This run uses the ASAP7 PDK with modified .lib files. The gates' delay, capacitance and power values were changed, so the results differ from those of the original ASAP7. The other PDK files (.lef, .gds, wire RC) are unchanged.

===== config.mk =====
export PLATFORM = asap7
export DESIGN_NAME = sync_ram_be_dp
export DESIGN_NICKNAME = d
export VERILOG_FILES = /design/src/rtl/sync_ram_be_dp.sv
export SDC_FILE = /design/constraint.sdc
export NUM_CORES = 1
export LEC_CHECK = 0
export ABC_AREA = 1
export BC_NLDM_LIB_FILES = /design/modified/asap7sc7p5t_AO_RVT_FF_nldm_211120.lib /design/modified/asap7sc7p5t_INVBUF_RVT_FF_nldm_220122.lib /design/modified/asap7sc7p5t_OA_RVT_FF_nldm_211120.lib /design/modified/asap7sc7p5t_SIMPLE_RVT_FF_nldm_211120.lib /design/modified/asap7sc7p5t_SEQ_RVT_FF_nldm_220123.lib
export BUFFER_PORTS_ARGS = -buffer_cell BUFx4_ASAP7_75t_R
export CAP_MARGIN = 20
export CORE_MARGIN = 0.75
export CORE_UTILIZATION = 44
export CORNER = BC
export CTS_CLUSTER_SIZE = 12
export DETAILED_ROUTE_END_ITERATION = 6
export PLACE_DENSITY = 0.7
export SETUP_SLACK_MARGIN = 50.0
export SLEW_MARGIN = 20
export SYNTH_ARGS = -nofsm -noshare
export SYNTH_HDL_FRONTEND = slang
export SYNTH_SLANG_ARGS = --single-unit

===== constraint.sdc =====
# times in ps, capacitances in fF
create_clock -name clk -period 340 [get_ports clk]
set_input_delay 34 -clock clk [delete_from_list [all_inputs] [get_ports clk]]
set_output_delay 34 -clock clk [all_outputs]
set_load 1 [all_outputs]

===== src/rtl/sync_ram_be_dp.sv =====
// Dual-port synchronous RAM with byte-enabled writes, registered reads and a hardware clear sequencer.
// Define SYNC_RAM_OUTREG_EN to add a second output register stage, which makes the read latency 2.
//   state   | meaning
//   S_CLEAR | zeroing word[r_cnt] each cycle, ports ignored, busy high
//   S_READY | normal read/write service, clr accepted
module sync_ram_be_dp #(
  parameter int DATA  = 16,
  parameter int ADDR  = 5,
  parameter int DEPTH = 16
) (
  input  logic              clk,
  input  logic              reset,
  input  logic              clr,
  input  logic              wr_en,
  input  logic [ADDR-1:0]   wr_addr,
  input  logic [DATA-1:0]   wr_data,
  input  logic [DATA/8-1:0] wr_be,
  input  logic              rd_en,
  input  logic [ADDR-1:0]   rd_addr,
  output logic [DATA-1:0]   rd_data,
  output logic              rd_valid,
  output logic              busy,
  output logic              err
);
  localparam int NB = DATA / 8;
  localparam int IW = (DEPTH > 1) ? $clog2(DEPTH) : 1;
  localparam logic [ADDR:0]   LIMIT = (ADDR + 1)'(DEPTH);
  localparam logic [IW-1:0]   LAST  = IW'(DEPTH - 1);

  typedef enum logic {S_CLEAR, S_READY} state_t;

  state_t          r_state, w_state_nxt;
  logic [IW-1:0]   r_cnt;
  logic [DATA-1:0] r_mem [DEPTH];
  logic [DATA-1:0] r_rd_data;
  logic            r_rd_valid;
  logic            r_err;

  logic            w_busy, w_accept, w_mem_clr;
  logic            w_wr_in, w_rd_in, w_wr_ok, w_rd_ok, w_err_set;
  logic [IW-1:0]   w_wr_idx, w_rd_idx;
  logic [DATA-1:0] w_rd_word;

  assign w_wr_in  = ({1'b0, wr_addr} < LIMIT);
  assign w_rd_in  = ({1'b0, rd_addr} < LIMIT);
  assign w_wr_idx = wr_addr[IW-1:0];
  assign w_rd_idx = rd_addr[IW-1:0];

  always_ff @(posedge clk) begin
    if (reset) r_state <= S_CLEAR;
    else       r_state <= w_state_nxt;
  end

  always_comb begin
    w_state_nxt = r_state;
    case (r_state)
      S_CLEAR: if (r_cnt == LAST) w_state_nxt = S_READY;
      S_READY: if (clr)           w_state_nxt = S_CLEAR;
    endcase
  end

  // clr and reset both pre-empt any port access in the same cycle
  always_comb begin
    w_busy    = 1'b0;
    w_accept  = 1'b0;
    w_mem_clr = 1'b0;
    case (r_state)
      S_CLEAR: begin
        w_busy    = 1'b1;
        w_mem_clr = !reset;
      end
      S_READY: w_accept = !clr && !reset;
    endcase
  end

  assign w_wr_ok   = w_accept && wr_en && w_wr_in;
  assign w_rd_ok   = w_accept && rd_en;
  assign w_err_set = w_accept && ((wr_en && !w_wr_in) || (rd_en && !w_rd_in));

  always_ff @(posedge clk) begin
    if (reset)                                r_cnt <= '0;
    else if (r_state == S_CLEAR)              r_cnt <= (r_cnt == LAST) ? '0 : r_cnt + IW'(1);
    else if (clr)                             r_cnt <= '0;
  end

  // Write-first, per byte: enabled bytes come from wr_data, the rest from the array
  always_comb begin
    w_rd_word = '0;
    if (w_rd_in) begin
      w_rd_word = r_mem[w_rd_idx];
      if (w_wr_ok && (wr_addr == rd_addr)) begin
        for (int i = 0; i < NB; i++) begin
          if (wr_be[i]) w_rd_word[8*i +: 8] = wr_data[8*i +: 8];
        end
      end
    end
  end

  always_ff @(posedge clk) begin
    if (w_mem_clr) begin
      r_mem[r_cnt] <= '0;
    end else if (w_wr_ok) begin
      for (int i = 0; i < NB; i++) begin
        if (wr_be[i]) r_mem[w_wr_idx][8*i +: 8] <= wr_data[8*i +: 8];
      end
    end
  end

  always_ff @(posedge clk) begin
    if (reset) begin
      r_rd_valid <= 1'b0;
      r_rd_data  <= '0;
    end else if (w_rd_ok) begin
      r_rd_valid <= 1'b1;
      r_rd_data  <= w_rd_word;
    end else begin
      r_rd_valid <= 1'b0;
    end
  end

  always_ff @(posedge clk) begin
    if (reset)                         r_err <= 1'b0;
    else if (r_state == S_READY && clr) r_err <= 1'b0;
    else if (w_err_set)                r_err <= 1'b1;
  end

`ifdef SYNC_RAM_OUTREG_EN
  logic [DATA-1:0] r_rd_data2;
  logic            r_rd_valid2;

  always_ff @(posedge clk) begin
    if (reset) begin
      r_rd_valid2 <= 1'b0;
      r_rd_data2  <= '0;
    end else begin
      r_rd_valid2 <= r_rd_valid;
      r_rd_data2  <= r_rd_data;
    end
  end

  assign rd_data  = r_rd_data2;
  assign rd_valid = r_rd_valid2;
`else
  assign rd_data  = r_rd_data;
  assign rd_valid = r_rd_valid;
`endif

  assign busy = w_busy;
  assign err  = r_err;

endmodule


===== asap7_excerpts/config.mk =====
# Excerpt of asap7/config.mk
# A value set with ?= is a default, which the design's own settings replace.
export DONT_USE_CELLS          = *x1p*_ASAP7* *xp*_ASAP7*
export DONT_USE_CELLS          += SDF* ICG*
export IO_PLACER_H             ?= M4
export IO_PLACER_V             ?= M5
export PLACE_DENSITY ?= 0.60
export MIN_ROUTING_LAYER       ?= M2
export MIN_CLK_ROUTING_LAYER   ?= M4
export MAX_ROUTING_LAYER       ?= M7

===== asap7_excerpts/tech.lef =====
# Excerpt of asap7/lef/asap7_tech_1x_201209.lef
LAYER M1
  TYPE ROUTING ;
  DIRECTION VERTICAL ;
  PITCH 0.036 ;
  WIDTH 0.018 ;
END M1
LAYER M2
  TYPE ROUTING ;
  DIRECTION HORIZONTAL ;
  WIDTH 0.018 ;
  PITCH 0.045 0.036 ;
END M2
LAYER M3
  TYPE ROUTING ;
  DIRECTION VERTICAL ;
  PITCH 0.036 ;
  WIDTH 0.018 ;
END M3
LAYER M4
  TYPE ROUTING ;
  DIRECTION HORIZONTAL ;
  PITCH 0.048 ;
  WIDTH 0.024 ;
END M4
LAYER M5
  TYPE ROUTING ;
  DIRECTION VERTICAL ;
  PITCH 0.048 ;
  WIDTH 0.024 ;
END M5
LAYER M6
  TYPE ROUTING ;
  DIRECTION HORIZONTAL ;
  PITCH 0.064 ;
  WIDTH 0.032 ;
END M6
LAYER M7
  TYPE ROUTING ;
  DIRECTION VERTICAL ;
  PITCH 0.064 ;
  WIDTH 0.032 ;
  TYPE ROUTING ;
  DIRECTION VERTICAL ;
END M7
# Excerpt of asap7/lef/asap7sc7p5t_28_R_1x_220121a.lef
SITE asap7sc7p5t
  CLASS CORE ;
  SIZE 0.054 BY 0.270 ;
END asap7sc7p5t

===== asap7_excerpts/setRC.tcl =====
# Excerpt of asap7/setRC.tcl
# kohm/um and fF/um, for estimates until the routed wires are extracted.
set_layer_rc -layer M2 -resistance 4.62311E-02 -capacitance 1.84542E-01
set_layer_rc -layer M3 -resistance 3.63251E-02 -capacitance 1.53955E-01
set_layer_rc -layer M4 -resistance 2.03083E-02 -capacitance 1.89434E-01
set_layer_rc -layer M5 -resistance 1.93005E-02 -capacitance 1.71593E-01
set_layer_rc -layer M6 -resistance 1.18619E-02 -capacitance 1.76146E-01
set_layer_rc -layer M7 -resistance 1.25311E-02 -capacitance 1.47030E-01
set_wire_rc -signal -resistance 3.23151E-02 -capacitance 1.73323E-01
set_wire_rc -clock -resistance 5.13971E-02 -capacitance 1.44549E-01

===== asap7_excerpts/modified/cells.lib =====
/* Modified .lib (not the original ASAP7 values) */
/* Excerpt of the modified library that the flow read. Cells: for some kinds of gate, the type with
   the most total area after synthesis of the first run. It also covers part of the worst setup path
   after layout of the first run. Some of that path's arcs have their delay table, with only the
   index points near the path's slews and loads. Where several tables fit an arc's edges, the
   slowest sets its delay; tables that set no delay on this path are left out. Further tables are
   examples, with their first few index points only. Units and nominal conditions, the same in each
   file, are given once. Other cells, attributes and tables are omitted. */
/* /design/modified/asap7sc7p5t_AO_RVT_FF_nldm_211120.lib (modified) */
library (asap7sc7p5t_AO_RVT_FF_nldm_211120) {
  delay_model : table_lookup;
  capacitive_load_unit (1,ff);
  leakage_power_unit : "1pW";
  time_unit : "1ps";
  voltage_unit : "1V";
  input_threshold_pct_fall : 50;
  input_threshold_pct_rise : 50;
  nom_voltage : 0.77;
  output_threshold_pct_fall : 50;
  output_threshold_pct_rise : 50;
  slew_lower_threshold_pct_fall : 10;
  slew_lower_threshold_pct_rise : 10;
  slew_upper_threshold_pct_fall : 90;
  slew_upper_threshold_pct_rise : 90;
  lu_table_template (delay_template_7x7_x1) {
    variable_1 : input_net_transition;
    variable_2 : total_output_net_capacitance;
  }
  power_lut_template (power_template_7x7_x1) {
    variable_1 : input_transition_time;
    variable_2 : total_output_net_capacitance;
  }
  cell (AO31x2_ASAP7_75t_R) {
    area : 0.23328;
    leakage_power () {
      value : 174.332;
    }
    pin (Y) {
      direction : output;
      function : "(A1 * A2 * A3) + (B)";
      max_capacitance : 92.16;
      internal_power () {
        related_pin : "B";
        when : "(!A1 * !A2 * !A3)";
        rise_power (power_template_7x7_x1) {
          index_1 ("5, 10");
          index_2 ("1.44, 2.88");
          values ( \
            "0.200763, 0.213008", \
            "0.18729, 0.197559" \
          );
        }
      }
    }
    pin (A1) {
      direction : input;
      capacitance : 1.05112;
      rise_capacitance : 1.0372;
      fall_capacitance : 1.05112;
    }
    pin (A2) {
      direction : input;
      capacitance : 0.984019;
      rise_capacitance : 0.984019;
      fall_capacitance : 0.982625;
    }
    pin (A3) {
      direction : input;
      capacitance : 0.97546;
      rise_capacitance : 0.97546;
      fall_capacitance : 0.974126;
    }
    pin (B) {
      direction : input;
      capacitance : 0.846575;
      rise_capacitance : 0.846575;
      fall_capacitance : 0.845997;
    }
  }
  cell (AOI21x1_ASAP7_75t_R) {
    area : 0.11664;
    pin (Y) {
      direction : output;
      function : "(!A1 * !B) + (!A2 * !B)";
      max_capacitance : 23.04;
      timing () {
        related_pin : "B";
        timing_sense : negative_unate;
        timing_type : combinational;
        when : "(A1 * !A2)";
        cell_fall (delay_template_7x7_x1) {
          index_1 ("20, 40, 80");
          index_2 ("2.88, 5.76");
          values ( \
            "13.2561, 18.5086", \
            "17.1403, 23.9131", \
            "21.9102, 31.0748" \
          );
        }
      }
    }
    pin (A1) {
      direction : input;
      capacitance : 1.05382;
      rise_capacitance : 1.03979;
      fall_capacitance : 1.05382;
    }
    pin (A2) {
      direction : input;
      capacitance : 0.926304;
      rise_capacitance : 0.925514;
      fall_capacitance : 0.926304;
    }
    pin (B) {
      direction : input;
      capacitance : 1.05538;
      rise_capacitance : 1.05538;
      fall_capacitance : 1.05326;
    }
  }
}
/* /design/modified/asap7sc7p5t_INVBUF_RVT_FF_nldm_220122.lib (modified) */
library (asap7sc7p5t_INVBUF_RVT_FF_nldm_211120) {
  lu_table_template (delay_template_7x7_x1) {
    variable_1 : input_net_transition;
    variable_2 : total_output_net_capacitance;
  }
  cell (BUFx2_ASAP7_75t_R) {
    area : 0.0729;
    leakage_power () {
      value : 138.296;
    }
    pin (Y) {
      direction : output;
      function : "A";
      max_capacitance : 92.16;
    }
    pin (A) {
      direction : input;
      capacitance : 0.444322;
      rise_capacitance : 0.444322;
      fall_capacitance : 0.444064;
    }
  }
  cell (BUFx3_ASAP7_75t_R) {
    area : 0.08748;
    pin (Y) {
      direction : output;
      function : "A";
      max_capacitance : 92.16;
      timing () {
        related_pin : "A";
        timing_sense : positive_unate;
        timing_type : combinational;
        cell_rise (delay_template_7x7_x1) {
          index_1 ("20, 40");
          index_2 ("1.44, 2.88, 5.76");
          values ( \
            "17.0915, 18.8946, 22.026", \
            "20.9488, 22.8188, 25.9853" \
          );
        }
      }
    }
    pin (A) {
      direction : input;
      capacitance : 0.534005;
      rise_capacitance : 0.533892;
      fall_capacitance : 0.534005;
    }
  }
  cell (INVx1_ASAP7_75t_R) {
    area : 0.04374;
    leakage_power () {
      value : 38.4871;
    }
    pin (Y) {
      direction : output;
      function : "!A";
      max_capacitance : 46.08;
      timing () {
        related_pin : "A";
        timing_sense : negative_unate;
        timing_type : combinational;
        cell_fall (delay_template_7x7_x1) {
          index_1 ("10, 20, 40");
          index_2 ("1.44, 2.88");
          values ( \
            "11.667, 16.7135", \
            "14.9355, 21.1076", \
            "19.1345, 27.4806" \
          );
        }
      }
    }
    pin (A) {
      direction : input;
      capacitance : 0.60167;
      rise_capacitance : 0.601637;
      fall_capacitance : 0.60167;
    }
  }
}
/* /design/modified/asap7sc7p5t_OA_RVT_FF_nldm_211120.lib (modified) */
library (asap7sc7p5t_OA_RVT_FF_nldm_211120) {
  lu_table_template (delay_template_7x7_x1) {
    variable_1 : input_net_transition;
    variable_2 : total_output_net_capacitance;
  }
  cell (OA211x2_ASAP7_75t_R) {
    area : 0.11664;
    leakage_power () {
      value : 192.273;
    }
    pin (Y) {
      direction : output;
      function : "(A1 * B * C) + (A2 * B * C)";
      max_capacitance : 92.16;
      timing () {
        related_pin : "A1";
        timing_sense : positive_unate;
        timing_type : combinational;
        cell_rise (delay_template_7x7_x1) {
          index_1 ("5, 10");
          index_2 ("1.44, 2.88, 5.76");
          values ( \
            "32.7167, 37.5915, 45.6428", \
            "35.116, 39.8291, 47.9191" \
          );
        }
      }
    }
    pin (A1) {
      direction : input;
      capacitance : 0.476226;
      rise_capacitance : 0.472242;
      fall_capacitance : 0.476226;
    }
    pin (A2) {
      direction : input;
      capacitance : 0.501969;
      rise_capacitance : 0.501659;
      fall_capacitance : 0.501969;
    }
    pin (B) {
      direction : input;
      capacitance : 0.384575;
      rise_capacitance : 0.384575;
      fall_capacitance : 0.378656;
    }
    pin (C) {
      direction : input;
      capacitance : 0.39359;
      rise_capacitance : 0.39359;
      fall_capacitance : 0.386445;
    }
  }
}
/* /design/modified/asap7sc7p5t_SIMPLE_RVT_FF_nldm_211120.lib (modified) */
library (asap7sc7p5t_SIMPLE_RVT_FF_nldm_250407) {
  lu_table_template (delay_template_7x7) {
    variable_1 : input_net_transition;
    variable_2 : total_output_net_capacitance;
  }
  power_lut_template (power_template_7x7) {
    variable_1 : input_transition_time;
    variable_2 : total_output_net_capacitance;
  }
  cell (AND2x2_ASAP7_75t_R) {
    area : 0.08748;
    cell_leakage_power : 159.932;
    leakage_power () {
      value : 159.932;
    }
    pin (Y) {
      direction : output;
      function : "(A * B)";
      max_capacitance : 92.16;
      timing () {
        related_pin : "A";
        timing_sense : positive_unate;
        timing_type : combinational;
        cell_rise (delay_template_7x7) {
          index_1 ("5, 10");
          index_2 ("1.44, 2.88, 5.76");
          values ( \
            "16.2724, 19.0587, 23.8651", \
            "17.3585, 20.1422, 24.9423" \
          );
        }
      }
    }
    pin (A) {
      direction : input;
      capacitance : 0.452422;
      rise_capacitance : 0.452422;
      fall_capacitance : 0.443389;
    }
    pin (B) {
      direction : input;
      capacitance : 0.461609;
      rise_capacitance : 0.460911;
      fall_capacitance : 0.461609;
    }
  }
  cell (NAND2x2_ASAP7_75t_R) {
    area : 0.1458;
    cell_leakage_power : 194.243;
    leakage_power () {
      value : 194.243;
    }
    pin (Y) {
      direction : output;
      function : "(!A) + (!B)";
      max_capacitance : 92.16;
      timing () {
        related_pin : "B";
        timing_sense : negative_unate;
        timing_type : combinational;
        cell_rise (delay_template_7x7) {
          index_1 ("10, 20, 40");
          index_2 ("1.44, 2.88");
          values ( \
            "9.42833, 11.9499", \
            "12.1027, 15.4281", \
            "16.0301, 20.3526" \
          );
        }
      }
      internal_power () {
        related_pin : "B";
        rise_power (power_template_7x7) {
          index_1 ("5, 10, 20");
          index_2 ("1.44, 2.88");
          values ( \
            "0.615943, 0.672199", \
            "0.562331, 0.611419", \
            "0.541074, 0.568643" \
          );
        }
      }
    }
    pin (A) {
      direction : input;
      capacitance : 1.76324;
      rise_capacitance : 1.76324;
      fall_capacitance : 1.7104;
    }
    pin (B) {
      direction : input;
      capacitance : 1.86628;
      rise_capacitance : 1.86308;
      fall_capacitance : 1.86628;
    }
  }
  cell (NOR2x1_ASAP7_75t_R) {
    area : 0.08748;
    cell_leakage_power : 44.9554;
    leakage_power () {
      value : 44.9554;
    }
    pin (Y) {
      direction : output;
      function : "(!A * !B)";
      max_capacitance : 46.08;
      timing () {
        related_pin : "B";
        timing_sense : negative_unate;
        timing_type : combinational;
        cell_rise (delay_template_7x7) {
          index_1 ("20, 40");
          index_2 ("1.44, 2.88, 5.76");
          values ( \
            "17.3776, 23.8979, 34.8382", \
            "22.0545, 30.5682, 43.9315" \
          );
        }
      }
    }
    pin (A) {
      direction : input;
      capacitance : 1.01318;
      rise_capacitance : 0.979058;
      fall_capacitance : 1.01318;
    }
    pin (B) {
      direction : input;
      capacitance : 1.0269;
      rise_capacitance : 1.0269;
      fall_capacitance : 1.02507;
    }
  }
  cell (OR4x1_ASAP7_75t_R) {
    area : 0.10206;
    cell_leakage_power : 92.8745;
    leakage_power () {
      value : 92.8745;
    }
    pin (Y) {
      direction : output;
      function : "(A) + (B) + (C) + (D)";
      max_capacitance : 46.08;
      timing () {
        related_pin : "C";
        timing_sense : positive_unate;
        timing_type : combinational;
        cell_fall (delay_template_7x7) {
          index_1 ("40, 80, 160, 320");
          index_2 ("1.44, 2.88, 5.76");
          values ( \
            "29.9222, 34.1666, 41.2948", \
            "34.1254, 38.5073, 45.7825", \
            "41.5691, 46.1333, 53.6192", \
            "54.7862, 59.7246, 67.5882" \
          );
        }
      }
    }
    pin (A) {
      direction : input;
      capacitance : 0.578098;
      rise_capacitance : 0.578098;
      fall_capacitance : 0.576734;
    }
    pin (B) {
      direction : input;
      capacitance : 0.540008;
      rise_capacitance : 0.529887;
      fall_capacitance : 0.540008;
    }
    pin (C) {
      direction : input;
      capacitance : 0.538854;
      rise_capacitance : 0.527706;
      fall_capacitance : 0.538854;
    }
    pin (D) {
      direction : input;
      capacitance : 0.55479;
      rise_capacitance : 0.54267;
      fall_capacitance : 0.55479;
    }
  }
  cell (XOR2x2_ASAP7_75t_R) {
    area : 0.16038;
    cell_leakage_power : 195.573;
    leakage_power () {
      value : 195.573;
    }
    pin (Y) {
      direction : output;
      function : "(A * !B) + (!A * B)";
      max_capacitance : 92.16;
      timing () {
        related_pin : "A";
        timing_sense : non_unate;
        timing_type : combinational;
        cell_rise (delay_template_7x7) {
          index_1 ("5, 10");
          index_2 ("1.44, 2.88");
          values ( \
            "30.0428, 33.4051", \
            "31.9511, 35.3188" \
          );
        }
      }
    }
    pin (A) {
      direction : input;
      capacitance : 0.836494;
      rise_capacitance : 0.771724;
      fall_capacitance : 0.836494;
    }
    pin (B) {
      direction : input;
      capacitance : 0.908662;
      rise_capacitance : 0.908662;
      fall_capacitance : 0.903168;
    }
  }
}
/* /design/modified/asap7sc7p5t_SEQ_RVT_FF_nldm_220123.lib (modified) */
library (asap7sc7p5t_SEQ_RVT_FF_nldm_220123) {
  lu_table_template (delay_template_7x7) {
    variable_1 : input_net_transition;
    variable_2 : total_output_net_capacitance;
  }
  power_lut_template (passive_power_template_7x1) {
    variable_1 : input_transition_time;
  }
  cell (DFFHQNx1_ASAP7_75t_R) {
    area : 0.2916;
    leakage_power () {
      value : 292.354;
    }
    pin (QN) {
      direction : output;
      function : "IQN";
      max_capacitance : 46.08;
      timing () {
        related_pin : "CLK";
        timing_sense : non_unate;
        timing_type : rising_edge;
        cell_rise (delay_template_7x7) {
          index_1 ("5, 10, 20");
          index_2 ("0.72, 1.44, 2.88");
          values ( \
            "49.2822, 54.1459, 62.098", \
            "51.5786, 56.3842, 64.3454", \
            "55.3219, 60.1885, 68.1392" \
          );
        }
      }
    }
    pin (CLK) {
      direction : input;
      capacitance : 0.475029;
      rise_capacitance : 0.470879;
      fall_capacitance : 0.475029;
      internal_power () {
        when : "(!D * !QN)";
        fall_power (passive_power_template_7x1) {
          index_1 ("5, 10");
          values ( \
            "0.547454, 0.543034" \
          );
        }
      }
    }
    pin (D) {
      direction : input;
      capacitance : 0.565429;
      rise_capacitance : 0.565429;
      fall_capacitance : 0.563523;
    }
    ff (IQN,IQNN) {
      clocked_on : "CLK";
      next_state : "!D";
    }
  }
}

# results with the modified .lib
# Cells and area after synthesis of the first run, for the excerpt's cell types
[synth_cells_by_type]
columns = ["cell_type", "count", "area_um2"]
rows = [
  ["DFFHQNx1", 279, 81.356],
  ["AO31x2", 256, 59.720],
  ["NAND2x2", 194, 28.285],
  ["OR4x1", 273, 27.862],
  ["AOI21x1", 179, 20.879],
  ["BUFx2", 158, 11.518],
  ["BUFx3", 28, 2.449],
  ["INVx1", 37, 1.618],
  ["NOR2x1", 6, 0.525],
  ["XOR2x2", 3, 0.481],
  ["OA211x2", 2, 0.233],
  ["AND2x2", 2, 0.175],
  ["other types (17)", 488, 48.201],
  ["total", 1905, 283.304],
]

# Slew, load and delay along the final worst setup path of the first run
# Extracted parasitics: loads include the wires, and delays are computed at the effective capacitance, not at the whole load.
[layout_launch]
path_kind = "reg2reg"
launch_clock_arrival_ps = 72.9
[layout_arcs]
columns = ["cell_type", "pins", "edge_in_out", "input_wire_delay_ps", "input_transition_ps", "fanout", "output_load_fF", "cell_delay_ps", "out_arrival_ps"]
rows = [
  ["DFFHQNx1", "CLK->QN", "rise->rise", 0.0, 9.9, 2, 1.18, 54.6, 127.4],
  ["BUFx3", "A->Y", "rise->rise", 0.0, 22.5, 6, 5.45, 21.7, 149.1],
  ["INVx1", "A->Y", "rise->fall", 1.2, 16.6, 2, 2.18, 16.8, 167.1],
  ["NOR2x1", "B->Y", "fall->rise", 0.1, 21.8, 3, 3.10, 25.2, 192.4],
  ["AOI21x1", "B->Y", "rise->fall", 0.3, 39.7, 3, 4.80, 21.2, 213.9],
  ["BUFx4f", "A->Y", "fall->fall", 0.2, 28.9, 83, 61.01, 36.8, 250.9],
  ["OR4x1", "C->Y", "fall->fall", 44.0, 158.7, 1, 2.03, 43.2, 338.1],
  ["NAND2x2", "B->Y", "fall->rise", 0.2, 17.3, 1, 0.65, 9.7, 347.9],
]
[layout_path_end]
arrival_time_ps = 347.9
required_time_ps = 401.3
path_slack_ps = 53.4

# results with the modified .lib
==> results of run 1 <==
## worst max path at each step
stage	slack, ps	end	cells past startpoint	from
after floorplan	67	r_mem[7][0]	10	r_state
after global placement	40	r_mem[13][14]	10	wr_be[0]
final	53	r_mem[15][5]	7	r_state
after CTS	51	r_mem[1][9]	9	r_state
after global routing	51	r_mem[14][11]	9	r_state
after detailed placement	35	r_mem[1][14]	10	wr_be[0]
## where the power goes
part | leakage [uW] | switching [uW] | internal (uW)
logic | 0.152 | 406 | 390
clock network | 0.0134 | 452 | 582
registers | 0.0835 | 93.8 | 1070
total | 0.249 | 952 | 2040
## routing by layer
| layer | part of all wire | global-route usage | wire length [um] |
|---|---|---|---|
| M2 | 0.38 | 0.269 | 2540 |
| M6 | 0 | 0 | 0 |
| M5 | 0.014 | 0.0145 | 93 |
| M7 | 0 | 0 | 0 |
| M4 | 0.11 | 0.0219 | 739 |
| M3 | 0.49 | 0.219 | 3240 |
## cells by family (layout without fill, tap and decap cells)
| kind of cell | count (synthesis) | count (layout) | share of synthesized area |
|---|---|---|---|
| simple gates | 722 | 723 | 0.281 |
| compound gates | 616 | 616 | 0.346 |
| buf+inv | 285 | 222 | 0.0837 |
| flops | 279 | 279 | 0.287 |
| xor+xnor | 3 | 3 | 0.00170 |
## final cells by class
class                   count  area share
clock buffers              27      0.0280
clock inverters             2     0.00239
inverters                  41     0.00676
multi-input cells        1342       0.608
flip-flops and latches    279       0.277
well taps                 233      0.0232
repair buffers            152      0.0544
## registers in the layout (all words and copies together) (netlist names)
signal	flops
err	1
rd_valid	1
r_mem	256
r_state	1
r_cnt	4
rd_data	16
## cell usage after synthesis
| master | n | area, um2 |
|---|---|---|
| AND2x2_ASAP7_75t_R | 2 | 0.175 |
| BUFx4f_ASAP7_75t_R | 13 | 1.52 |
| BUFx6f_ASAP7_75t_R | 40 | 5.83 |
| NAND3x1_ASAP7_75t_R | 16 | 2.57 |
| AND3x1_ASAP7_75t_R | 1 | 0.0875 |
| OA21x2_ASAP7_75t_R | 2 | 0.204 |
| OR4x1_ASAP7_75t_R | 273 | 27.9 |
| DFFHQNx1_ASAP7_75t_R | 279 | 81.4 |
| AOI21x1_ASAP7_75t_R | 179 | 20.9 |
| NAND2x1_ASAP7_75t_R | 219 | 19.2 |
| XOR2x2_ASAP7_75t_R | 3 | 0.481 |
| BUFx5_ASAP7_75t_R | 2 | 0.233 |
| OR2x2_ASAP7_75t_R | 8 | 0.700 |
| BUFx3_ASAP7_75t_R | 28 | 2.45 |
| OAI21x1_ASAP7_75t_R | 1 | 0.117 |
| INVx3_ASAP7_75t_R | 1 | 0.0729 |
| AOI211x1_ASAP7_75t_R | 1 | 0.175 |
| BUFx4_ASAP7_75t_R | 3 | 0.306 |
| BUFx2_ASAP7_75t_R | 158 | 11.5 |
| OR3x1_ASAP7_75t_R | 3 | 0.262 |
| AO22x1_ASAP7_75t_R | 2 | 0.262 |
| NAND2x2_ASAP7_75t_R | 194 | 28.3 |
| AO21x1_ASAP7_75t_R | 149 | 13.0 |
| INVx2_ASAP7_75t_R | 3 | 0.175 |
| OA211x2_ASAP7_75t_R | 2 | 0.233 |
| AO31x2_ASAP7_75t_R | 256 | 59.7 |
| INVx1_ASAP7_75t_R | 37 | 1.62 |
| NOR2x1_ASAP7_75t_R | 6 | 0.525 |
| AOI22x1_ASAP7_75t_R | 24 | 3.50 |
## what timing repair did
| item | 4_1_cts | 5_1_grt |
|---|---|---|
| cloned | 1 | 0 |
| endpoints found under the setup margin | 62 | 165 |
| setup buffers | 5 | 5 |
| gates resized for setup | 2 | 6 |
| hold buffers | 18 | 0 |
| pin swaps | 3 | 8 |
| endpoints found under the hold margin | 17 | 0 |
## stage by stage
step	util	power, uW	area (um2)
floorplan	-	1880	283
global route	0.461	3070	293
detailed placement	0.443	1960	282
finish	0.461	2990	293
CTS	0.460	2990	293
global placement	0.443	1960	282
## critical path, cell delays in order (launching register included)
cell                  delay, ps
DFFHQNx1_ASAP7_75t_R         55
BUFx3_ASAP7_75t_R            22
INVx1_ASAP7_75t_R            17
NOR2x1_ASAP7_75t_R           25
AOI21x1_ASAP7_75t_R          21
BUFx4f_ASAP7_75t_R           37
OR4x1_ASAP7_75t_R            43
NAND2x2_ASAP7_75t_R          10
==> results.md, run 1 <==
| Quantity | Value |
| --- | --- |
| Std-Cell Rows | 93 |
| Highest achievable clock rate | 3490 MHz |
| Remaining Overflow, GRT | 0 |
| H-tree depth reported by CTS | 1 |
| Layout Skew | 6.97 ps |
| Master cell of the clock root buffer | BUFx8_ASAP7_75t_R |
| Worst reg-to-reg setup slack | 53 ps |
| Die X | 26.9 um |
| Diodes inserted | 0 |
| Minimum clock period after layout | 287 ps |
| Number of different library cells in the post-synthesis netlist | 29 |
| Initial drt markers | 366 |
| Final routed DRC violation total | 0 |
| Setup slack of the critical path after layout | 53.4 ps |
| Mean post-synth cell area | 0.149 um2 |
| First-pass detailed-route iteration total | 4 |
| Max-capacitance violation count | 0 |
| Average wire per standard cell | 3.19 um |
| Worst r2r path cells | 7 |
| Clock-pin slew of the registers on the worst-case setup and hold paths | 10 ps |
| Cells after synthesis | 1905 |
| WP data required | 401 ps |
| Height of the chip | 26.9 um |
| Signed area change from the synthesized netlist to the final layout | 3.54% |
| # setup viols final | 0 |
| Area of all sequential standard cells | 81.4 um2 |
| Core ar. | 636 um2 |
| Fraction of final layout cells sized beyond drive strength 1 | 0.356 |
| Source of the worst hold timing path | wr_addr[4] |
| Pleak | 0.249 uW |
| Pwr per Cell Area | 10200 mW/mm2 |
| Antenna Nets Post-Route | 0 |
| Number of buffers created by CTS | 27 |
| Final routed wirelength across all metal layers | 6620 um |
| Max-slew violation total from the final report | 0 |
| Final layout net count | 1876 |
| Placed wire-length estimate after detailed placement | 3790 um |
| Largest voltage drop on the vdd net | 0.00459 V |
| # port buffers | 51 |
| Largest buffer count on any clock path | 3 |
| Critical Setup Path Class | register to register |
| Ys Warns | 1 |
| Routed via count divided by cell count | 9.06 |
| # placed instances | 2018 |
| Maximum number of pins on one net before global-route repair | 95 |
| Worst hold path stage count | 4 |
| Endpoint of the worst-slack reg-to-reg timing path | r_mem[15][5] |
| Actual transition at the worst max-transition pin | 167 ps |
| Wire length of the first global-routing pass | 10200 um |
| Setup repair after global routing missed its margin | true |
| Weighted congestion at the end of routability-driven global placement | 0.553 |
| Finished Layout Cells | 2076 |
| Endpoint kind of the worst setup timing path | register |
| Final Cycle Share | 0.843 |
| Worst min-delay path category | input pin to register |
| Gr usage total | 0.108 |
| Run status | complete, no violations |
| Num ports | 52 |
| Leading cell type in the layout, fill and taps excluded | DFFHQNx1_ASAP7_75t_R |
| Multi-input combinational cell area | 178 um2 |
| Worst relative slew slack | 0.479 |
| Pre-CTS worst setup slack | 34.9 ps |
| Via Count | 18800 |
| Post-synthesis instance area | 283 um2 |
| Die area | 722 um2 |
| Crit path arrival time | 348 ps |
| Final Hold Vio Count | 0 |
| Filler cells | 2854 |
| Critical path peak fanout | 83 |
| Number of nets produced by synthesis | 1938 |
| Top library cells by usage in the layout, fill and taps aside | 279 x DFFHQNx1_ASAP7_75t_R, 273 x OR4x1_ASAP7_75t_R, 256 x AO31x2_ASAP7_75t_R |
| Worst-skew pair later-pin latency | 77 ps |
| Hold endpoint | err |
| Startpoint Class | register |
| Worst hold margin | 4.37 ps |
| Via count of the first global-routing pass | 17400 |
| Clock Sink Count | 279 |
| Post-synthesis sequential area ratio | 0.287 |
| Number of synthesized register bits | 279 |
| Starting density of the core | 0.445 |
| Launch instance of the worst register-to-register path | r_state |
| CTS tree | built |
| Setup TNS | 0 ps |
Power figures use the tool's default switching activity.
==> run 2, diff against run 1 <==
--- a/config.mk
+++ b/config.mk
@@ -14,7 +14,7 @@
 export CORNER = BC
 export CTS_CLUSTER_SIZE = 12
 export DETAILED_ROUTE_END_ITERATION = 6
-export PLACE_DENSITY = 0.7
+export PLACE_DENSITY = 0.72
 export SETUP_SLACK_MARGIN = 50.0
 export SLEW_MARGIN = 20
 export SYNTH_ARGS = -nofsm -noshare
==> constraint.sdc (replaced) <==
# times in ps, capacitances in fF
create_clock -name clk -period 250 [get_ports clk]
set_input_delay 25 -clock clk [delete_from_list [all_inputs] [get_ports clk]]
set_output_delay 25 -clock clk [all_outputs]
set_load 1 [all_outputs]
# results with the modified .lib
==> results.md, run 2 (synthesis gave the netlist of run 1 again) <==
| Quantity | Value | vs previous |
| --- | --- | --- |
| Critical Setup Path Class | register to register | unchanged |
| Num ports | 52 | unchanged |
| Die area | 722 um2 | unchanged |
| Run status | complete, but fails checks | was complete, no violations |
| Wire length of the first global-routing pass | 10500 um | was 10200 um |
| Layout Skew | 6.87 ps | was 6.97 ps |
| Final routed DRC violation total | 0 | unchanged |
| Worst relative slew slack | 0.708 | was 0.479 |
| Worst-skew pair later-pin latency | 74 ps | was 77 ps |
| Combined buffer and inverter count along the critical path | 2 | was 3 |
| Largest stage delay, worst path | 55 ps | about the same |
| Remaining Overflow, GRT | 0 | unchanged |
| Ordered list of cells on the worst path | OR3x1, AOI211x1, BUFx6f, NAND2x2, NAND2x2, NAND2x2, BUFx6f, OR4x1, NAND2x2 | was BUFx3, INVx1, NOR2x1, AOI21x1, BUFx4f, OR4x1, NAND2x2 |
| Signed area change from the synthesized netlist to the final layout | 11.2% | was 3.54% |
| Final layout net count | 2031 | was 1876 |
| Initial drt markers | 425 | was 366 |
| Pleak | 0.298 uW | was 0.249 uW |
| Startpoint Class | register | unchanged |
| H-tree depth reported by CTS | 1 | unchanged |
| Largest voltage drop on the vdd net | 0.00560 V | was 0.00459 V |
| Source of the worst hold timing path | wr_be[1] | was wr_addr[4] |
| Final routed wirelength across all metal layers | 7050 um | was 6620 um |
| Height of the chip | 26.9 um | unchanged |
| Core ar. | 636 um2 | unchanged |
| # port buffers | 51 | unchanged |
| Setup slack of the critical path after layout | -11.4 ps | was 53.4 ps |
| CTS tree | built | unchanged |
| Clock-pin slew of the registers on the worst-case setup and hold paths | 11 ps | was 10 ps |
| # setup viols final | 238 | was 0 |
| Maximum number of pins on one net before global-route repair | 45 | was 95 |
| Diodes inserted | 0 | unchanged |
| Worst min-delay path category | input pin to register | unchanged |
| Weighted congestion at the end of routability-driven global placement | 0.584 | was 0.553 |
| Average wire per standard cell | 3.16 um | was 3.19 um |
| Placed wire-length estimate after detailed placement | 4350 um | was 3790 um |
| Worst r2r path cells | 9 | was 7 |
| Starting density of the core | 0.445 | unchanged |
| Worst reg-to-reg setup slack | -11 ps | was 53 ps |
| Antenna Nets Post-Route | 0 | unchanged |
| Violated checks | negative setup slack |  |
| Family of cells with the greatest summed delay on the critical path | simple AND/OR/NAND/NOR gates | unchanged |
| Hold endpoint | r_mem[8][8] | was err |
| Critical path peak fanout | 16 | was 83 |
| Final Cycle Share | 1.05 | was 0.843 |
| Worst hold path stage count | 5 | was 4 |
| WP data required | 307 ps | was 401 ps |
| Highest achievable clock rate | 3830 MHz | was 3490 MHz |
| Flip-flop count of the largest register after layout | 256 | unchanged |
| Largest buffer count on any clock path | 3 | unchanged |
| Std-Cell Rows | 93 | unchanged |
| Crit path arrival time | 319 ps | was 348 ps |
| Max-slew violation total from the final report | 0 | unchanged |
| Final Hold Vio Count | 0 | unchanged |
| Number of buffers created by CTS | 27 | unchanged |
| Routed via count divided by cell count | 8.91 | was 9.06 |
| Via count of the first global-routing pass | 17800 | was 17400 |
| Actual transition at the worst max-transition pin | 93.4 ps | was 167 ps |
| Fraction of final layout cells sized beyond drive strength 1 | 0.407 | was 0.356 |
| Setup repair after global routing missed its margin | true | unchanged |
| Clock Sink Count | 279 | unchanged |
| Standard cell with the maximum stage delay on the critical path | DFFHQNx1_ASAP7_75t_R | unchanged |
| Final design instance area without fill | 315 um2 | was 293 um2 |
| First-pass detailed-route iteration total | 4 | unchanged |
| Finished Layout Cells | 2230 | was 2076 |
| Endpoint kind of the worst setup timing path | register | unchanged |
| Endpoint of the worst-slack reg-to-reg timing path | r_mem[10][13] | was r_mem[15][5] |
| Die X | 26.9 um | unchanged |
| # placed instances | 2138 | was 2018 |
| Pwr per Cell Area | 13200 mW/mm2 | was 10200 mW/mm2 |
| Master cell of the clock root buffer | BUFx8_ASAP7_75t_R | unchanged |
| Setup TNS | -1277 ps | was 0 ps |
| Final standard cell utilization of the core | 0.495 | was 0.461 |
| Pre-CTS worst setup slack | -12.7 ps | was 34.9 ps |
| Minimum clock period after layout | 261 ps | was 287 ps |
| Via Count | 19900 | was 18800 |
| Max-capacitance violation count | 0 | unchanged |
| Leading cell type in the layout, fill and taps excluded | DFFHQNx1_ASAP7_75t_R | unchanged |
| Launch instance of the worst register-to-register path | r_state | unchanged |
| Filler cells | 2709 | was 2854 |
| Cell area after placement | 297 um2 | was 282 um2 |
| Cell repeated most along the worst path | NAND2x2_ASAP7_75t_R |  |
| Gr usage total | 0.113 | was 0.108 |
| Top library cells by usage in the layout, fill and taps aside | 279 x DFFHQNx1_ASAP7_75t_R, 273 x OR4x1_ASAP7_75t_R, 256 x AO31x2_ASAP7_75t_R | unchanged |
| Register name with the most flops | r_mem | unchanged |
## run 2: layout make-up
type / instances / area [um2] / area share
Inverter: 41 / 2.01 / 0.00639
Multi-Input combinational cell: 1342 / 179 / 0.567
Clock buffer: 27 / 8.22 / 0.0261
Clock inverter: 1 / 0.350 / 0.00111
Tap cell: 233 / 6.79 / 0.0216
Sequential cell: 279 / 81.4 / 0.258
Timing Repair Buffer: 307 / 37.6 / 0.119
## run 2: worst max-delay path by stage
stage / start / to / slack, ps / cells after the start
after floorplan: r_state / r_mem[15][0] / -20 / 10
after detailed placement: r_state / r_mem[14][2] / -13 / 9
after global placement: r_state / r_mem[12][14] / -8 / 9
after global routing: r_state / r_mem[13][11] / -17 / 9
final: r_state / r_mem[10][13] / -11 / 9
after CTS: r_state / r_mem[14][12] / -0.7 / 9
## run 2: metrics by stage
step | hold WS (ps) | power (uW)
finish | 4.65 | 4150
global placement | 55.6 | 2720
detailed placement | 55.4 | 2730
CTS | 1.38 | 4120
global route | 2.75 | 4250
floorplan | 38.6 | 2570
## run 2: metal layers
metal,global-route usage,wire [um],share of wire
M3,0.223,3400,0.48
M5,0.0142,95,0.013
M7,0,0,0
M2,0.284,2630,0.37
M6,0,0,0
M4,0.0237,919,0.13
## run 2: timing repair
| item | 4_1_cts | 5_1_grt |
|---|---|---|
| pin swaps | 56 | 38 |
| hold endpoints to repair | 61 | 0 |
| gates cloned | 9 | 11 |
| hold buffers | 26 | 0 |
| endpoints found under the setup margin | 273 | 273 |
| resized for setup | 63 | 32 |
| setup buffers | 11 | 7 |
## run 2: worst register-to-register path, stage by stage, from the launching register on
cell and delay (ps):
DFFHQNx1_ASAP7_75t_R 55, OR3x1_ASAP7_75t_R 24, AOI211x1_ASAP7_75t_R 23, BUFx6f_ASAP7_75t_R 24, NAND2x2_ASAP7_75t_R 11, NAND2x2_ASAP7_75t_R 19, NAND2x2_ASAP7_75t_R 21, BUFx6f_ASAP7_75t_R 25
OR4x1_ASAP7_75t_R 34, NAND2x2_ASAP7_75t_R 10
## run 2: power breakdown
group / leakage [uW] / switching [uW] / internal (uW)
combinational: 0.201 / 577 / 599
sequential: 0.0835 / 129 / 1450
clock: 0.0133 / 607 / 785
total: 0.298 / 1310 / 2830
==> run 3, diff against run 2 <==
--- a/config.mk
+++ b/config.mk
@@ -14,6 +14,7 @@
 export CORNER = BC
 export CTS_CLUSTER_SIZE = 12
 export DETAILED_ROUTE_END_ITERATION = 6
+export HOLD_SLACK_MARGIN = 12.0
 export PLACE_DENSITY = 0.72
 export SETUP_SLACK_MARGIN = 50.0
 export SLEW_MARGIN = 20
# results with the modified .lib
==> results.md, run 3 (synthesis gave the netlist of run 1 again) <==
| Quantity | Value | vs previous |
| --- | --- | --- |
| Run status | complete, but fails checks | unchanged |
| Violated checks | negative setup slack | unchanged |
| Clock Sink Count | 279 | unchanged |
| Final Cycle Share | 1.08 | was 1.05 |
| Worst-skew pair later-pin latency | 74 ps | about the same |
| Setup TNS | -1610 ps | was -1277 ps |
| Pwr per Cell Area | 13100 mW/mm2 | was 13200 mW/mm2 |
| Via count of the first global-routing pass | 18000 | was 17800 |
| Final routed wirelength across all metal layers | 7090 um | was 7050 um |
| Wire length of the first global-routing pass | 10600 um | was 10500 um |
| Highest achievable clock rate | 3710 MHz | was 3830 MHz |
| Pleak | 0.302 uW | was 0.298 uW |
| Routed via count divided by cell count | 8.90 | was 8.91 |
| Core ar. | 636 um2 | unchanged |
| Master cell of the clock root buffer | BUFx8_ASAP7_75t_R | unchanged |
| Die X | 26.9 um | unchanged |
| Endpoint kind of the worst setup timing path | register | unchanged |
| Average wire per standard cell | 3.14 um | was 3.16 um |
| Register name with the most flops | r_mem | unchanged |
| Setup slack of the critical path after layout | -19.2 ps | was -11.4 ps |
| Flip-flop count of the largest register after layout | 256 | unchanged |
| Antenna Nets Post-Route | 0 | unchanged |
| Routed M2 length | 2650 um | was 2630 um |
| Startpoint Class | register | unchanged |
| Filler cells | 2679 | was 2709 |
| Actual transition at the worst max-transition pin | 92.8 ps | was 93.4 ps |
| Critical path peak fanout | 21 | was 16 |
| Minimum clock period after layout | 269 ps | was 261 ps |
| Signed area change from the synthesized netlist to the final layout | 12.2% | was 11.2% |
| Gr usage total | 0.113 | about the same |
| M3 wire len | 3420 um | was 3400 um |
| Layout Skew | 6.82 ps | was 6.87 ps |
| Diodes inserted | 0 | unchanged |
| Std-Cell Rows | 93 | unchanged |
| Max-slew violation total from the final report | 0 | unchanged |
| Height of the chip | 26.9 um | unchanged |
| Num ports | 52 | unchanged |
| Weighted congestion at the end of routability-driven global placement | 0.584 | unchanged |
| WP data required | 308 ps | was 307 ps |
| Placed wire-length estimate after detailed placement | 4350 um | unchanged |
| Multi-input combinational cell area | 178 um2 | was 179 um2 |
| Fraction of final layout cells sized beyond drive strength 1 | 0.416 | was 0.407 |
| Area of all sequential standard cells | 81.4 um2 | unchanged |
| # setup viols final | 241 | was 238 |
| H-tree depth reported by CTS | 1 | unchanged |
| Number of buffers created by CTS | 27 | unchanged |
| Final routed DRC violation total | 0 | unchanged |
| Largest voltage drop on the vdd net | 0.00556 V | was 0.00560 V |
| Final Hold Vio Count | 0 | unchanged |
| Remaining Overflow, GRT | 0 | unchanged |
| Largest buffer count on any clock path | 3 | unchanged |
| Initial drt markers | 507 | was 425 |
| Maximum number of pins on one net before global-route repair | 45 | unchanged |
| Critical Setup Path Class | register to register | unchanged |
| First-pass detailed-route iteration total | 4 | unchanged |
| Die area | 722 um2 | unchanged |
| # port buffers | 51 | unchanged |
| Crit path arrival time | 327 ps | was 319 ps |
| Worst min-delay path category | input pin to register | unchanged |
| Max-capacitance violation count | 0 | unchanged |
| Final layout net count | 2060 | was 2031 |
| Top library cells by usage in the layout, fill and taps aside | 279 x DFFHQNx1_ASAP7_75t_R, 273 x OR4x1_ASAP7_75t_R, 256 x AO31x2_ASAP7_75t_R | unchanged |
| Setup repair after global routing missed its margin | true | unchanged |
| Starting density of the core | 0.445 | unchanged |
| Clock-pin slew of the registers on the worst-case setup and hold paths | 11 ps | about the same |
| Pre-CTS worst setup slack | -12.7 ps | unchanged |
| Worst relative slew slack | 0.710 | was 0.708 |
| Leading cell type in the layout, fill and taps excluded | DFFHQNx1_ASAP7_75t_R | unchanged |
| Routed M4 length | 930 um | was 919 um |
| Via Count | 20100 | was 19900 |
| CTS tree | built | unchanged |
## run 3: changes by cell type in the layout (fill, tap and decap cells not counted)
| cell | before | now |
|---|---|---|
| BUFx2_ASAP7_75t_R | 28 | 52 |
| BUFx12f_ASAP7_75t_R | 20 | 23 |
| BUFx4f_ASAP7_75t_R | 12 | 14 |
| BUFx6f_ASAP7_75t_R | 111 | 112 |
| INVx1_ASAP7_75t_R | 33 | 32 |
| INVx2_ASAP7_75t_R | 2 | 3 |
| NAND2x2_ASAP7_75t_R | 196 | 195 |
## run 3: worst max-delay path, stage by stage, from the launching register on
cell,delay (ps)
DFFHQNx1_ASAP7_75t_R,57
OR3x1_ASAP7_75t_R,16
AOI211x1_ASAP7_75t_R,15
BUFx3_ASAP7_75t_R,27
OR2x2_ASAP7_75t_R,20
NAND2x2_ASAP7_75t_R,17
NAND2x2_ASAP7_75t_R,20
BUFx12f_ASAP7_75t_R,21
OR4x1_ASAP7_75t_R,32
NAND2x2_ASAP7_75t_R,9
## run 3: metal layers
| metal | track usage | vias up | share of wire |
|---|---|---|---|
| M1 | - | 7138 | - |
| M2 | 0.287 | 11300 | 0.37 |
| M3 | 0.225 | 1586 | 0.48 |
| M4 | 0.0235 | 90 | 0.13 |
| M5 | 0.0142 | 0 | 0.013 |
| M6 | 0 | 0 | 0 |
| M7 | 0 | - | 0 |
## run 3: path summary, 6_finish.rpt
path,start,to,slack (ps),cells past startpoint
max,r_state,r_mem[1][14],-19,9
min,wr_data[10],r_mem[6][10],16,6
max reg2reg,r_state,r_mem[1][14],-19,9
min reg2reg,rd_data[4],rd_data[4],57,2
## run 3: final cells by class
class | count | share of cell area
Multi-Input combinational cell | 1341 | 0.562
Sequential cell | 279 | 0.256
Timing Repair Buffer | 337 | 0.128
Clock buffer | 27 | 0.0259
Tap cell | 233 | 0.0214
Inverter | 41 | 0.00638
Clock inverter | 1 | 0.00110
## run 3: power breakdown
part,switching (uW),internal (uW)
clock,602,785
sequential,128,1450
combinational,581,610
total,1310,2850
## run 3: through the flow
step / std cells / instance area, um2 / util / power, uW / hold WS [ps]
after floorplan: 1905 / 284 / - / 2570 / 38.6
after global placement: 2138 / 297 / 0.466 / 2720 / 55.6
after detailed placement: 2138 / 297 / 0.466 / 2730 / 55.4
after CTS: 2237 / 314 / 0.494 / 4130 / 12.2
after global routing: 2259 / 318 / 0.500 / 4260 / 13.8
final: 2259 / 318 / 0.500 / 4160 / 16.0
## run 3: repair_timing
item / CTS / global route
gates cloned: 9 / 13
hold buffers: 51 / 0
pin swaps: 56 / 35
gates resized for setup: 63 / 46
endpoints found under the hold margin: 277 / 0
endpoints found under the setup margin: 273 / 273
setup buffers: 11 / 9
